[config.mk]
export PLATFORM = ihp-sg13g2
export DESIGN_NAME = cipher_uart_tx
export DESIGN_NICKNAME = d
export VERILOG_FILES = /design/src/rtl/cipher_tx_pkg.sv /design/src/rtl/tx_byte_fifo.sv /design/src/rtl/cipher_uart_tx.sv
export SDC_FILE = /design/constraint.sdc
export NUM_CORES = 1
export LEC_CHECK = 0
export BUFFER_PORTS_ARGS = -buffer_cell sg13g2_buf_2
export CAP_MARGIN = 15
export CORE_ASPECT_RATIO = 1.75
export CORE_UTILIZATION = 57
export CTS_CLUSTER_DIAMETER = 50
export DETAILED_ROUTE_END_ITERATION = 12
export GPL_ROUTABILITY_DRIVEN = 1
export PLACE_DENSITY = 0.78
export SLEW_MARGIN = 10
export SYNTH_ARGS = -nofsm -noshare
export SYNTH_HDL_FRONTEND = slang
export SYNTH_SLANG_ARGS = --single-unit
[constraint.sdc]
create_clock -name clk -period 3.85 [get_ports clk]
set_clock_uncertainty 0.2 [all_clocks]
set_input_delay 0.385 -clock clk [delete_from_list [all_inputs] [get_ports clk]]
set_output_delay 0.385 -clock clk [all_outputs]
set_load 0.01 [all_outputs]
[src/rtl/cipher_tx_pkg.sv]
// rtl/cipher_tx_pkg.sv - shared FSM states and frame constants (CIPHER_UART_TX_PARITY_EN)
package cipher_tx_pkg;

  typedef enum logic [2:0] {
    ST_IDLE   = 3'd0,
    ST_START  = 3'd1,
    ST_DATA   = 3'd2,
`ifdef CIPHER_UART_TX_PARITY_EN
    ST_PARITY = 3'd3,
`endif
    ST_STOP   = 3'd4
  } state_e;

  localparam int FRAME_BITS_NO_PARITY = 10;
  localparam int FRAME_BITS_PARITY    = 11;
`ifdef CIPHER_UART_TX_PARITY_EN
  localparam int FRAME_BITS = FRAME_BITS_PARITY;
`else
  localparam int FRAME_BITS = FRAME_BITS_NO_PARITY;
`endif

  localparam logic IDLE_LEVEL = 1'b1;

endpackage

[src/rtl/tx_byte_fifo.sv]
// rtl/tx_byte_fifo.sv - ciphertext byte FIFO; a push while full is accepted only alongside a pop
module tx_byte_fifo #(
  parameter int DEPTH = 4
) (
  input  logic                       clk,
  input  logic                       reset,
  input  logic                       push,
  input  logic                       pop,
  input  logic [7:0]                 din,
  output logic [7:0]                 dout,
  output logic [$clog2(DEPTH):0]     count,
  output logic                       full,
  output logic                       empty
);
  localparam int AW = $clog2(DEPTH);
  localparam logic [AW:0]   DEPTH_C = (AW+1)'(DEPTH);
  localparam logic [AW:0]   ONE_C   = (AW+1)'(1);
  localparam logic [AW-1:0] PONE_C  = AW'(1);

  logic [7:0]    mem_q [DEPTH];
  logic [AW-1:0] wr_ptr_q, rd_ptr_q;
  logic [AW:0]   count_q, count_d;
  logic          wr_ok;

  assign full  = (count_q == DEPTH_C);
  assign empty = (count_q == '0);
  assign count = count_q;
  assign dout  = mem_q[rd_ptr_q];
  assign wr_ok = push && (!full || pop);

  always_comb begin
    count_d = count_q;
    case ({wr_ok, pop})
      2'b10:   count_d = count_q + ONE_C;
      2'b01:   count_d = count_q - ONE_C;
      default: count_d = count_q;
    endcase
  end

  always_ff @(posedge clk) begin
    if (wr_ok) mem_q[wr_ptr_q] <= din;
  end

  // power-of-two depth lets the pointers wrap by natural overflow
  always_ff @(posedge clk or negedge reset) begin
    if (!reset) begin
      wr_ptr_q <= '0;
      rd_ptr_q <= '0;
      count_q  <= '0;
    end else begin
      count_q <= count_d;
      if (wr_ok) wr_ptr_q <= wr_ptr_q + PONE_C;
      if (pop)   rd_ptr_q <= rd_ptr_q + PONE_C;
    end
  end

endmodule

[src/rtl/cipher_uart_tx.sv]
// rtl/cipher_uart_tx.sv - buffered UART transmitter for cipher output; CIPHER_UART_TX_PARITY_EN adds even parity
module cipher_uart_tx
  import cipher_tx_pkg::*;
#(
  parameter int CLKS_PER_BIT = 868,
  parameter int FIFO_DEPTH   = 4
) (
  input  logic       clk,
  input  logic       reset,
  input  logic       wr_en,
  input  logic [7:0] din,
  output logic       full,
  output logic       overflow,
  input  logic       ovf_clr,
  output logic       tx,
  output logic       busy,
  output logic       irq,
  input  logic       irq_ack
);
  localparam int          CW       = $clog2(FIFO_DEPTH) + 1;
  localparam logic [15:0] BIT_LAST = 16'(CLKS_PER_BIT - 1);

  state_e      state_q;
  logic [15:0] baud_q;
  logic [2:0]  bit_q;
  logic [7:0]  shift_q;
  logic        tx_q, busy_q;
  logic        irq_q, irq_d;
  logic        ovf_q, ovf_d;
`ifdef CIPHER_UART_TX_PARITY_EN
  logic        par_q;
`endif

  logic          bit_end, pop, drop, to_idle;
  logic [7:0]    fifo_dout;
  logic [CW-1:0] fifo_count;
  logic          fifo_full, fifo_empty;

  tx_byte_fifo #(.DEPTH(FIFO_DEPTH)) u_fifo (
    .clk   (clk),
    .reset (reset),
    .push  (wr_en),
    .pop   (pop),
    .din   (din),
    .dout  (fifo_dout),
    .count (fifo_count),
    .full  (fifo_full),
    .empty (fifo_empty)
  );

  assign bit_end = (baud_q == BIT_LAST);
  // head byte leaves the FIFO on the same edge that loads the shifter
  assign pop     = !fifo_empty && ((state_q == ST_IDLE) || ((state_q == ST_STOP) && bit_end));
  assign drop    = wr_en && fifo_full && !pop;
  assign to_idle = (state_q == ST_STOP) && bit_end && (fifo_count == '0);

  always_comb begin
    irq_d = irq_q;
    if (irq_ack)      irq_d = 1'b0;
    else if (to_idle) irq_d = 1'b1;
    ovf_d = ovf_q;
    if (drop)         ovf_d = 1'b1;
    else if (ovf_clr) ovf_d = 1'b0;
  end

  always_ff @(posedge clk or negedge reset) begin
    if (!reset) begin
      irq_q <= 1'b0;
      ovf_q <= 1'b0;
    end else begin
      irq_q <= irq_d;
      ovf_q <= ovf_d;
    end
  end

  always_ff @(posedge clk or negedge reset) begin
    if (!reset) begin
      state_q <= ST_IDLE;
      baud_q  <= '0;
      bit_q   <= '0;
      shift_q <= '0;
      tx_q    <= IDLE_LEVEL;
      busy_q  <= 1'b0;
`ifdef CIPHER_UART_TX_PARITY_EN
      par_q   <= 1'b0;
`endif
    end else begin
      baud_q <= (state_q == ST_IDLE || bit_end) ? '0 : baud_q + 16'd1;
      if (pop) begin
        state_q <= ST_START;
        shift_q <= fifo_dout;
        tx_q    <= 1'b0;
        busy_q  <= 1'b1;
`ifdef CIPHER_UART_TX_PARITY_EN
        par_q   <= ^fifo_dout;
`endif
      end else if (bit_end) begin
        case (state_q)
          ST_START: begin
            state_q <= ST_DATA;
            bit_q   <= '0;
            tx_q    <= shift_q[0];
          end
          ST_DATA: begin
            if (bit_q == 3'd7) begin
`ifdef CIPHER_UART_TX_PARITY_EN
              state_q <= ST_PARITY;
              tx_q    <= par_q;
`else
              state_q <= ST_STOP;
              tx_q    <= IDLE_LEVEL;
`endif
            end else begin
              shift_q <= shift_q >> 1;
              tx_q    <= shift_q[1];
              bit_q   <= bit_q + 3'd1;
            end
          end
`ifdef CIPHER_UART_TX_PARITY_EN
          ST_PARITY: begin
            state_q <= ST_STOP;
            tx_q    <= IDLE_LEVEL;
          end
`endif
          ST_STOP: begin
            state_q <= ST_IDLE;
            tx_q    <= IDLE_LEVEL;
            busy_q  <= 1'b0;
          end
          default: begin
            state_q <= ST_IDLE;
            tx_q    <= IDLE_LEVEL;
            busy_q  <= 1'b0;
          end
        endcase
      end
    end
  end

  assign tx       = tx_q;
  assign busy     = busy_q;
  assign irq      = irq_q;
  assign overflow = ovf_q;
  assign full     = fifo_full;

endmodule

-- Word level (Yosys, flattened, before mapping)
Memory sizes are Yosys's and may differ from the RTL's.
Index checks and enable logic that the tools add are counted.
- register bits after elaboration: 41
- memory bits (writable): 32
- input bits: 13
- logic and storage cells: 81
- memories: 1
- memories (memory ; depth ; width ; read ports ; clocked after memory_dff ; wr ports ; line ; source):
    u_fifo.mem_q ; 4 ; 8 ; 1 ; 0 ; 1 ; tx_byte_fifo.sv:20 ; logic [7:0] mem_q [DEPTH];
- add/sub/neg operators: 6
- equality and inequality tests: 12
- multiplexer cells: 25
- bitwise operators: 1
- reduce and logical (&&, ||, !) cells: 25
- operator list (kind ; number):
    $mux 8 ; 4
    $pmux 3 s2 ; 3
    $add 16x1->16 const B ; 1
    $eq 16x10->1 const B ; 1
    $mux 16 ; 1
    $mux 1 ; 12
    $mux 3 ; 4
    $reduce_bool 2->1 ; 6
    $eq 3x3->1 const B ; 3
    $add 3x1->3 const B ; 2
    $logic_and 1x1->1 ; 6
    $logic_not 3->1 ; 2
    $add 2x1->2 const B ; 2
    $ne 2x2->1 const B ; 2
    $reduce_and 2->1 ; 2
    $reduce_and 4->1 ; 1
    $eq 3x1->1 const B ; 1
    $eq 3x2->1 const B ; 1
    $logic_not 1->1 ; 3
    $logic_or 1x1->1 ; 3
    $ne 3x3->1 const B ; 1
    $reduce_and 3->1 ; 1
    $sub 3x1->3 const B ; 1
    $eq 2x1->1 const B ; 1
    5 further kinds ; 5

-- Longest topological paths before layout
Gate-level depths: netlist of run 1.
- word-level depth: 8
- depth in mapped cells: 7
- gate-level depth less buffers: 6

-- By module
Synthesis of run 1 repeated with hierarchy kept, for this count alone.
- cells, all modules: 293
- area, all modules: 6261.4 um^2
- modules (own cells, without submodules) (module ; times used ; cells each ; area an instance (um^2)):
    tx_byte_fifo ; 1 ; 115 ; 3202.3
    cipher_uart_tx ; 1 ; 178 ; 3059.0

-- Worst setup path before layout of run 1
Ideal clock, no wire load.
- kind: flip-flop to flip-flop
- from: register baud_q[9]
- to: memory u_fifo.mem_q[0][0]
- arrival: 1.235 ns
- required time: 3.528 ns
- slack: 2.293 ns
- stages on the path, launching flop included: 7
- buffers on the path: 0
- clock period less this slack: 1.557 ns
- cells stage by stage: dfrbpq_1 and4_1 nand3_1 nor3_2 o21ai_1 nor3_2 mux2_1
- cells in the longest elaborated chain, start to end: 8
- RTL lines (element ; line ; source):
    start: declaration ; cipher_uart_tx.sv:24 ; logic [15:0] baud_q;
    start signal: assignment ; cipher_uart_tx.sv:88 ; baud_q <= (state_q == ST_IDLE || bit_end) ? '0 : baud_q + 16'd1;
    $eq 16x10->1 ; cipher_uart_tx.sv:51 ; assign bit_end = (baud_q == BIT_LAST);
    $logic_and 1x1->1 ; cipher_uart_tx.sv:53 ; assign pop = !fifo_empty && ((state_q == ST_IDLE) || ((state_q == ST_STOP) && bit_end));
    $logic_or 1x1->1 ; cipher_uart_tx.sv:53 ;
    $logic_and 1x1->1 ; cipher_uart_tx.sv:53 ;
    $logic_or 1x1->1 ; tx_byte_fifo.sv:29 ; assign wr_ok = push && (!full || pop);
    $logic_and 1x1->1 ; tx_byte_fifo.sv:29 ;
    $mux 1 ; tx_byte_fifo.sv:41 ; if (wr_ok) mem_q[wr_ptr_q] <= din;
    $mux 1 (not written as such) ; tx_byte_fifo.sv:41 ;
    end: declaration ; tx_byte_fifo.sv:20 ;
Every way passes these cells.

-- Worst setup path after layout of run 1
- from: register baud_q[0]
- to: memory u_fifo.mem_q[3][5]
The elaborated chain is that of the path after synthesis.

==> impl_metrics.csv, run 1 <==
group,metric,value,unit
global_routing,grtUsagemetal2,20.10,%
floorplan,core_area,0.01071,sq mm
run,drv_cap,0,
route,first_pass_iters,4,
synth,synth_top_area_share,57.36,%
critical_path,cp.arrival,1.97,ns
global_routing,grt_max_degree,17,
route,drtIter0Drc,110,
global_routing,global_route.usage.metal4,0.1138,%
global_routing,grt_pass1_vias,2426,
placed_design,place_inst,337,
clocking,clock_path_buffers,2,
power,finalPower,2541,uW
timing,hold_viol,0,
synth,synthTopCellsByCount,"dfrbpq_1 (73), mux2_1 (43), nor2_1 (27)",
placed_design,hpwl,6978,microns
synth,synth_area_leaders,"dfrbpq_1 (57%), mux2_1 (13%), mux4_1 (4.9%)",
global_routing,antenna_found_initial,0,
global_routing,use_metal3,9.298,%
hold_path,hold_class,"in2reg",
synth,synth_comb_area_leader,"multiplexers",
status,violations,"fanout limit",
timing,timing.setup.tns,0,ns
clocking,cts_tree,"done",
floorplan,die_area,0.01977,sq mm
global_routing,top_usage_layer,"Metal2",
clocking,clk_pin_slew,0.03,ns
route,vias,2257,
power,p_leak,0.2677,uW
critical_path,worstSetupPathType,"reg2reg",
clocking,cts_buffers,17,
timing,slew_violations,0,
synth,ys_ff_latch,73,
floorplan,die_h,173.4,microns
timing,finalWorstSetupSlack,1.896,ns
critical_path,required,3.86,ns
route,dr_wl_metal4,221,microns
timing,rsz0062_at_grt,"no",
synth,postSynthCellCount,287,
timing,maxSlewHeadroom,74.08,%
route,viasPerCell,6.218,
final_layout,post-route-util,66.02,%
clocking,cts-root-buf,"buf_4",
floorplan,taps,0,
synth,synth_mux_area_share,17.40,%
synth,synthFlopType,"dfrbpq_1",
timing,setup_viol,0,
floorplan,io_pins,18,
floorplan,num_rows,36,
synth,synth_xor_area_share,4.657,%
synth,synth.most_common_cell,"dfrbpq_1",
synth,synth_area,0.006234,sq mm
global_routing,grt_pass1_wl,15440,microns
route,routedWlPerCell,25.37,microns
final_layout,area_delta_synth_final,13.45,%
timing,drv_fanout,1,
global_routing,grt_overflow,0,
status,run_status,"finished, violations left",
floorplan,initial_core_util,58.20,%
placed_design,buffer_ports.inserted,17,
synth,yosys.cell_types.count,33,
final_layout,fin_cells,363,
final_layout,antenna_cells,0,
critical_path,critPathLaunchType,"flop",
timing,fin_crit_sh,50.75,%
final_layout,finish.net_count,371,
critical_path,crit_fanout,8,
synth,synth_top_area_cell,"dfrbpq_1",
global_routing,gr-usage-all-layers,7.135,%
route,antenna_left,0,
synth,synth.avg_cell_area,21.72,sq um
route,wl_metal2,5759,microns
power,ir_drop,2.862,mV
clocking,htreeDepth,4,
power,p_per_area,359.3,mW/mm^2
floorplan,die_x,114.1,microns
timing,worst_pin_slew,0.6499,ns
clocking,insertion_delay,0.33,ns
timing,period_needed,1.954,ns
placed_design,place_congestion,0.4575,
critical_path,endpoint_kind,"flop",
timing,max_freq,511.8,MHz
synth,synth-seq-area-share,57.36,%
placed_design,pre_cts_slack,1.888,ns
synth,synth_simple_gate_area_share,13.94,%
route,route.metal3.wl,3228,microns
route,drt_wl_total,9209,microns
route,drc_errors,0,
synth,synth_warnings,1,
synth,synth-compound-area-share,4.451,%
final_layout,fillers,517,
final_layout,drive_above_1_share,11.02,%
clocking,cts_sinks,73,
-- placed cells by master (no fill, tap or decap), types with 3 or more instances in the layout --
cell      netlist  layout
o21ai_1        16      16
nor3_1          5       5
buf_1           6      12
tiehi           1      32
a22oi_1         3       3
and2_1          5       5
a21oi_1         5       5
dfrbpq_1       73      73
and4_1          4       4
mux2_1         43      43
mux4_1          8       8
buf_2           2      17
nor3_2          3       3
nand3_1        15      15
nor2_1         27      27
nand2_1        21      21
xor2_1          7       7
buf_8           0      16
xnor2_1        13      13
inv_1           7      14
nand4_1         4       4
-- layout make-up --
class / count / area, sq um / area share (%)
Multi-Input combinational cell: 196 / 2522 / 35.66
Sequential cell: 73 / 3576 / 50.56
Inverter: 7 / 38.10 / 0.5387
Clock inverter: 7 / 38.10 / 0.5387
Tie cell: 32 / 232.2 / 3.284
Clock buffer: 17 / 391.9 / 5.541
Timing Repair Buffer: 31 / 274.0 / 3.874
-- logic make-up after synthesis --
logic type	count (synthesis)
and+or+nand+nor	97
DFF	73
other	1
buffers and inverters	17
xor gates and xnor gates	20
muxes	51
AOI/OAI and AO/OA	28
-- layer usage --
layer,up-vias,share of wire (%)
Metal1,1202,-
Metal2,1023,63
Metal3,32,35
Metal4,0,2.4
Metal5,-,0
-- metrics by stage --
step | instance area [sq um] | hold WS, ns
after floorplan | 6459 | 0.06451
after global placement | 6610 | 0.06716
after detailed placement | 6610 | 0.08277
after CTS | 7073 | 0.03435
after global routing | 7073 | 0.02593
final | 7073 | 0.05688
-- worst paths after layout --
kind                                          from  slack [ns]  cells after the start                 end
min in group asynchronous                    reset        0.11                      1     u_fifo.count[0]
worst min register to register  u_fifo.rd_ptr_q[1]        0.08                      1  u_fifo.rd_ptr_q[1]
worst max-delay path                     baud_q[0]        1.90                      6  u_fifo.mem_q[3][5]
worst min-delay path                         wr_en        0.06                      3            overflow
worst max register to register           baud_q[0]        1.90                      6  u_fifo.mem_q[3][5]
max in group asynchronous                    reset        2.54                      4          state_q[1]
-- where the power goes --
group          internal (uW)  switching (uW)
Combinational            307             180
Sequential              1410             128
Clock                    318             198
Total                   2040             506
-- flip-flops by register name, indices dropped and copies added (netlist names) --
name / count
baud_q: 16
state_q: 3
overflow: 1
u_fifo.count: 3
u_fifo.rd_ptr_q: 2
shift_q: 8
tx: 1
irq: 1
u_fifo.wr_ptr_q: 2
bit_q: 3
u_fifo.mem_q: 32
busy: 1
-- critical path, stage by stage (launching register included) --
cell and delay, ns:
dfrbpq_1 0.23, and4_1 0.16, nand3_1 0.17, nor3_2 0.15
or2_1 0.12, nand4_1 0.55, mux2_1 0.25
-- timing repair --
| item | 4_1_cts | 5_1_grt |
|---|---|---|
| setup endpoints to repair | 0 | 0 |
| hold buffers | 2 | 0 |
| hold endpoints to repair | 2 | 0 |
| setup buffers | 0 | 0 |
| resized for setup | 0 | 0 |
Power figures use the tool's default switching activity.
==> inputs of run 2 (changes only) <==
--- a/config.mk
+++ b/config.mk
@@ -8,7 +8,7 @@
 export BUFFER_PORTS_ARGS = -buffer_cell sg13g2_buf_2
 export CAP_MARGIN = 15
 export CORE_ASPECT_RATIO = 1.75
-export CORE_UTILIZATION = 57
+export CORE_UTILIZATION = 54
 export CTS_CLUSTER_DIAMETER = 50
 export DETAILED_ROUTE_END_ITERATION = 12
 export GPL_ROUTABILITY_DRIVEN = 1
==> constraint.sdc (replaced) <==
create_clock -name clk -period 1.7 [get_ports clk]
set_clock_uncertainty 0.2 [all_clocks]
set_input_delay 0.17 -clock clk [delete_from_list [all_inputs] [get_ports clk]]
set_output_delay 0.17 -clock clk [all_outputs]
set_load 0.01 [all_outputs]
==> run 2 against run 1 <==
The run still ends with fanout limit unresolved; core utilization increased by 3.3 points; critical path depth increased by 1; maximum frequency increased by 22%; clock-buffer cell count unchanged; critical endpoint is now u_fifo.mem_q[2][2]; total power increased to 2.6 times the previous value; global-route usage about the same; flip-flop and latch count unchanged; routed wire length increased by 5.7%; non-clock buffer count increased by 29; sequential power increased by 130%; clock power increased to 3.8 times the previous value; worst setup slack got worse by 1.8 ns.
==> impl_metrics.csv, run 2 (synthesis gave the netlist of run 1 again) <==
group,metric,value,unit
route,antenna_left,0,
route,route.metal3.wl,3314,microns
timing,maxSlewHeadroom,86.06,%
global_routing,gr-usage-all-layers,7.134,%
clocking,insertion_delay,0.29,ns
clocking,clk_pin_slew,0.03,ns
placed_design,placed_cell_area,0.006773,sq mm
timing,rsz0062_at_grt,"yes",
route,routedWlPerCell,24.83,microns
global_routing,grt_max_degree,17,
timing,slew_violations,0,
timing,hold_ws,0.09244,ns
route,drc_errors,0,
critical_path,crit_buf_inv,1,
final_layout,drive_above_1_share,13.52,%
clocking,cts_tree,"done",
floorplan,initial_core_util,55.28,%
timing,timing.setup.tns,0,ns
final_layout,largest_reg_flops,32,
placed_design,buffer_ports.inserted,17,
floorplan,core_area,0.01128,sq mm
run,drv_cap,0,
final_layout,area_delta_synth_final,25.47,%
clocking,clock_path_buffers,2,
final_layout,finish.net_count,400,
critical_path,worstSetupPathType,"reg2reg",
timing,drv_fanout,1,
clocking,htreeDepth,4,
placed_design,place_inst,351,
timing,finalWorstSetupSlack,0.09444,ns
route,viasPerCell,6.033,
final_layout,final_area,0.007822,sq mm
final_layout,top_regs,"u_fifo.mem_q: 32 flops, baud_q: 16 flops, shift_q: 8 flops",
route,first_pass_iters,4,
critical_path,critPathLaunchType,"flop",
hold_path,hold_class,"reg2reg",
timing,setup_viol,0,
power,p_per_area,849.7,mW/mm^2
critical_path,max_stage_delay,0.22,ns
critical_path,required,1.67,ns
critical_path,critPathSlowestCell,"dfrbpq_1",
critical_path,crit_family,"simple AND/OR/NAND/NOR gates",
final_layout,fillers,501,
floorplan,die_area,0.02059,sq mm
final_layout,regArea,0.003576,sq mm
placed_design,pre_cts_slack,0.08039,ns
final_layout,regMostFlops,"u_fifo.mem_q",
route,dr_wl_metal4,365,microns
floorplan,die_h,177.1,microns
final_layout,antenna_cells,0,
status,run_status,"finished, violations left",
final_layout,final_cell_mix,"dfrbpq_1 (73), mux2_1 (43), tiehi (32)",
global_routing,grt_pass1_vias,2486,
placed_design,place_congestion,0.4572,
status,violations,"fanout limit",
route,vias,2365,
route,drtIter0Drc,134,
critical_path,endpoint_kind,"flop",
critical_path,crit_fanout,8,
route,drt_wl_total,9733,microns
power,ir_drop,6.311,mV
timing,worst_pin_slew,0.3496,ns
critical_path,crit_top_cell,"nor3_2",
floorplan,num_rows,37,
critical_path,cp.arrival,1.58,ns
timing,fin_crit_sh,94.44,%
timing,period_needed,1.606,ns
final_layout,final_common_cell,"dfrbpq_1",
floorplan,taps,0,
power,p_leak,0.2770,uW
final_layout,fin_cells,392,
timing,max_freq,622.8,MHz
timing,hold_viol,0,
global_routing,antenna_found_initial,0,
clocking,cts_buffers,17,
clocking,cts_sinks,73,
final_layout,multi_input_area,0.002544,sq mm
global_routing,grt_pass1_wl,15980,microns
critical_path,path_cells,"and4_1, nand3_1, nor3_2, o21ai_1, nor3_2, buf_8, mux2_1",
route,wl_metal2,6043,microns
placed_design,hpwl,7142,microns
clocking,cts-root-buf,"buf_8",
global_routing,grt_overflow,0,
floorplan,io_pins,18,
floorplan,die_x,116.2,microns
[run 2: cell count changes in the layout (fill, tap and decap cells not counted), sizes merged]
cell,previous run,this run
buf,46,65
dlygate4sd3,2,12
[run 2: layer usage]
layer / vias to the layer above / GRT usage, % / part of all wire, %
Metal1: 1261 / - / -
Metal2: 1056 / 21.56 / 62
Metal3: 46 / 8.711 / 34
Metal4: 2 / 0.1642 / 3.8
Metal5: - / 0 / 0.10
[run 2: path summary, 6_finish.rpt]
check                      slack, ns  startpoint  cells past startpoint                  to
min reg2reg                     0.09  shift_q[3]                      2          shift_q[3]
min in group asynchronous       0.30       reset                      2  u_fifo.wr_ptr_q[1]
max reg2reg                     0.09   baud_q[9]                      7  u_fifo.mem_q[2][2]
max                             0.09   baud_q[9]                      7  u_fifo.mem_q[2][2]
min                             0.09  shift_q[3]                      2          shift_q[3]
max in group asynchronous       0.55       reset                      4                  tx
[run 2: layout make-up]
class | instances | area share (%)
Clock buffer | 17 | 9.580
Clock inverter | 7 | 0.4871
Inverter | 7 | 0.4871
Multi-Input combinational cell | 196 | 32.52
Sequential cell | 73 | 45.72
Tie cell | 32 | 2.969
Timing Repair Buffer | 60 | 8.235
[run 2: per-stage QoR]
stage	util, %	total power, uW
2_1_floorplan	-	4319
3_3_place_gp	60.05	4599
3_5_place_dp	60.05	4657
4_1_cts	68.77	6681
5_1_grt	69.35	6910
6_report	69.35	6646
[run 2: where the power goes]
part           internal [uW]  switching, uW
sequential              3200            303
clock                   1420            565
combinational            765            397
[run 2: worst min-delay path, stage by stage (launching register included)]
cell and delay (ns):
dfrbpq_1 0.18, nand3_1 0.04, nand2_1 0.04
[run 2: what timing repair did]
item                                    in CTS  in global routing
hold buffers                                12                  0
gates resized for setup                      0                  4
setup buffers                                0                  5
endpoints found under the hold margin       41                  0
endpoints found under the setup margin       0                 39
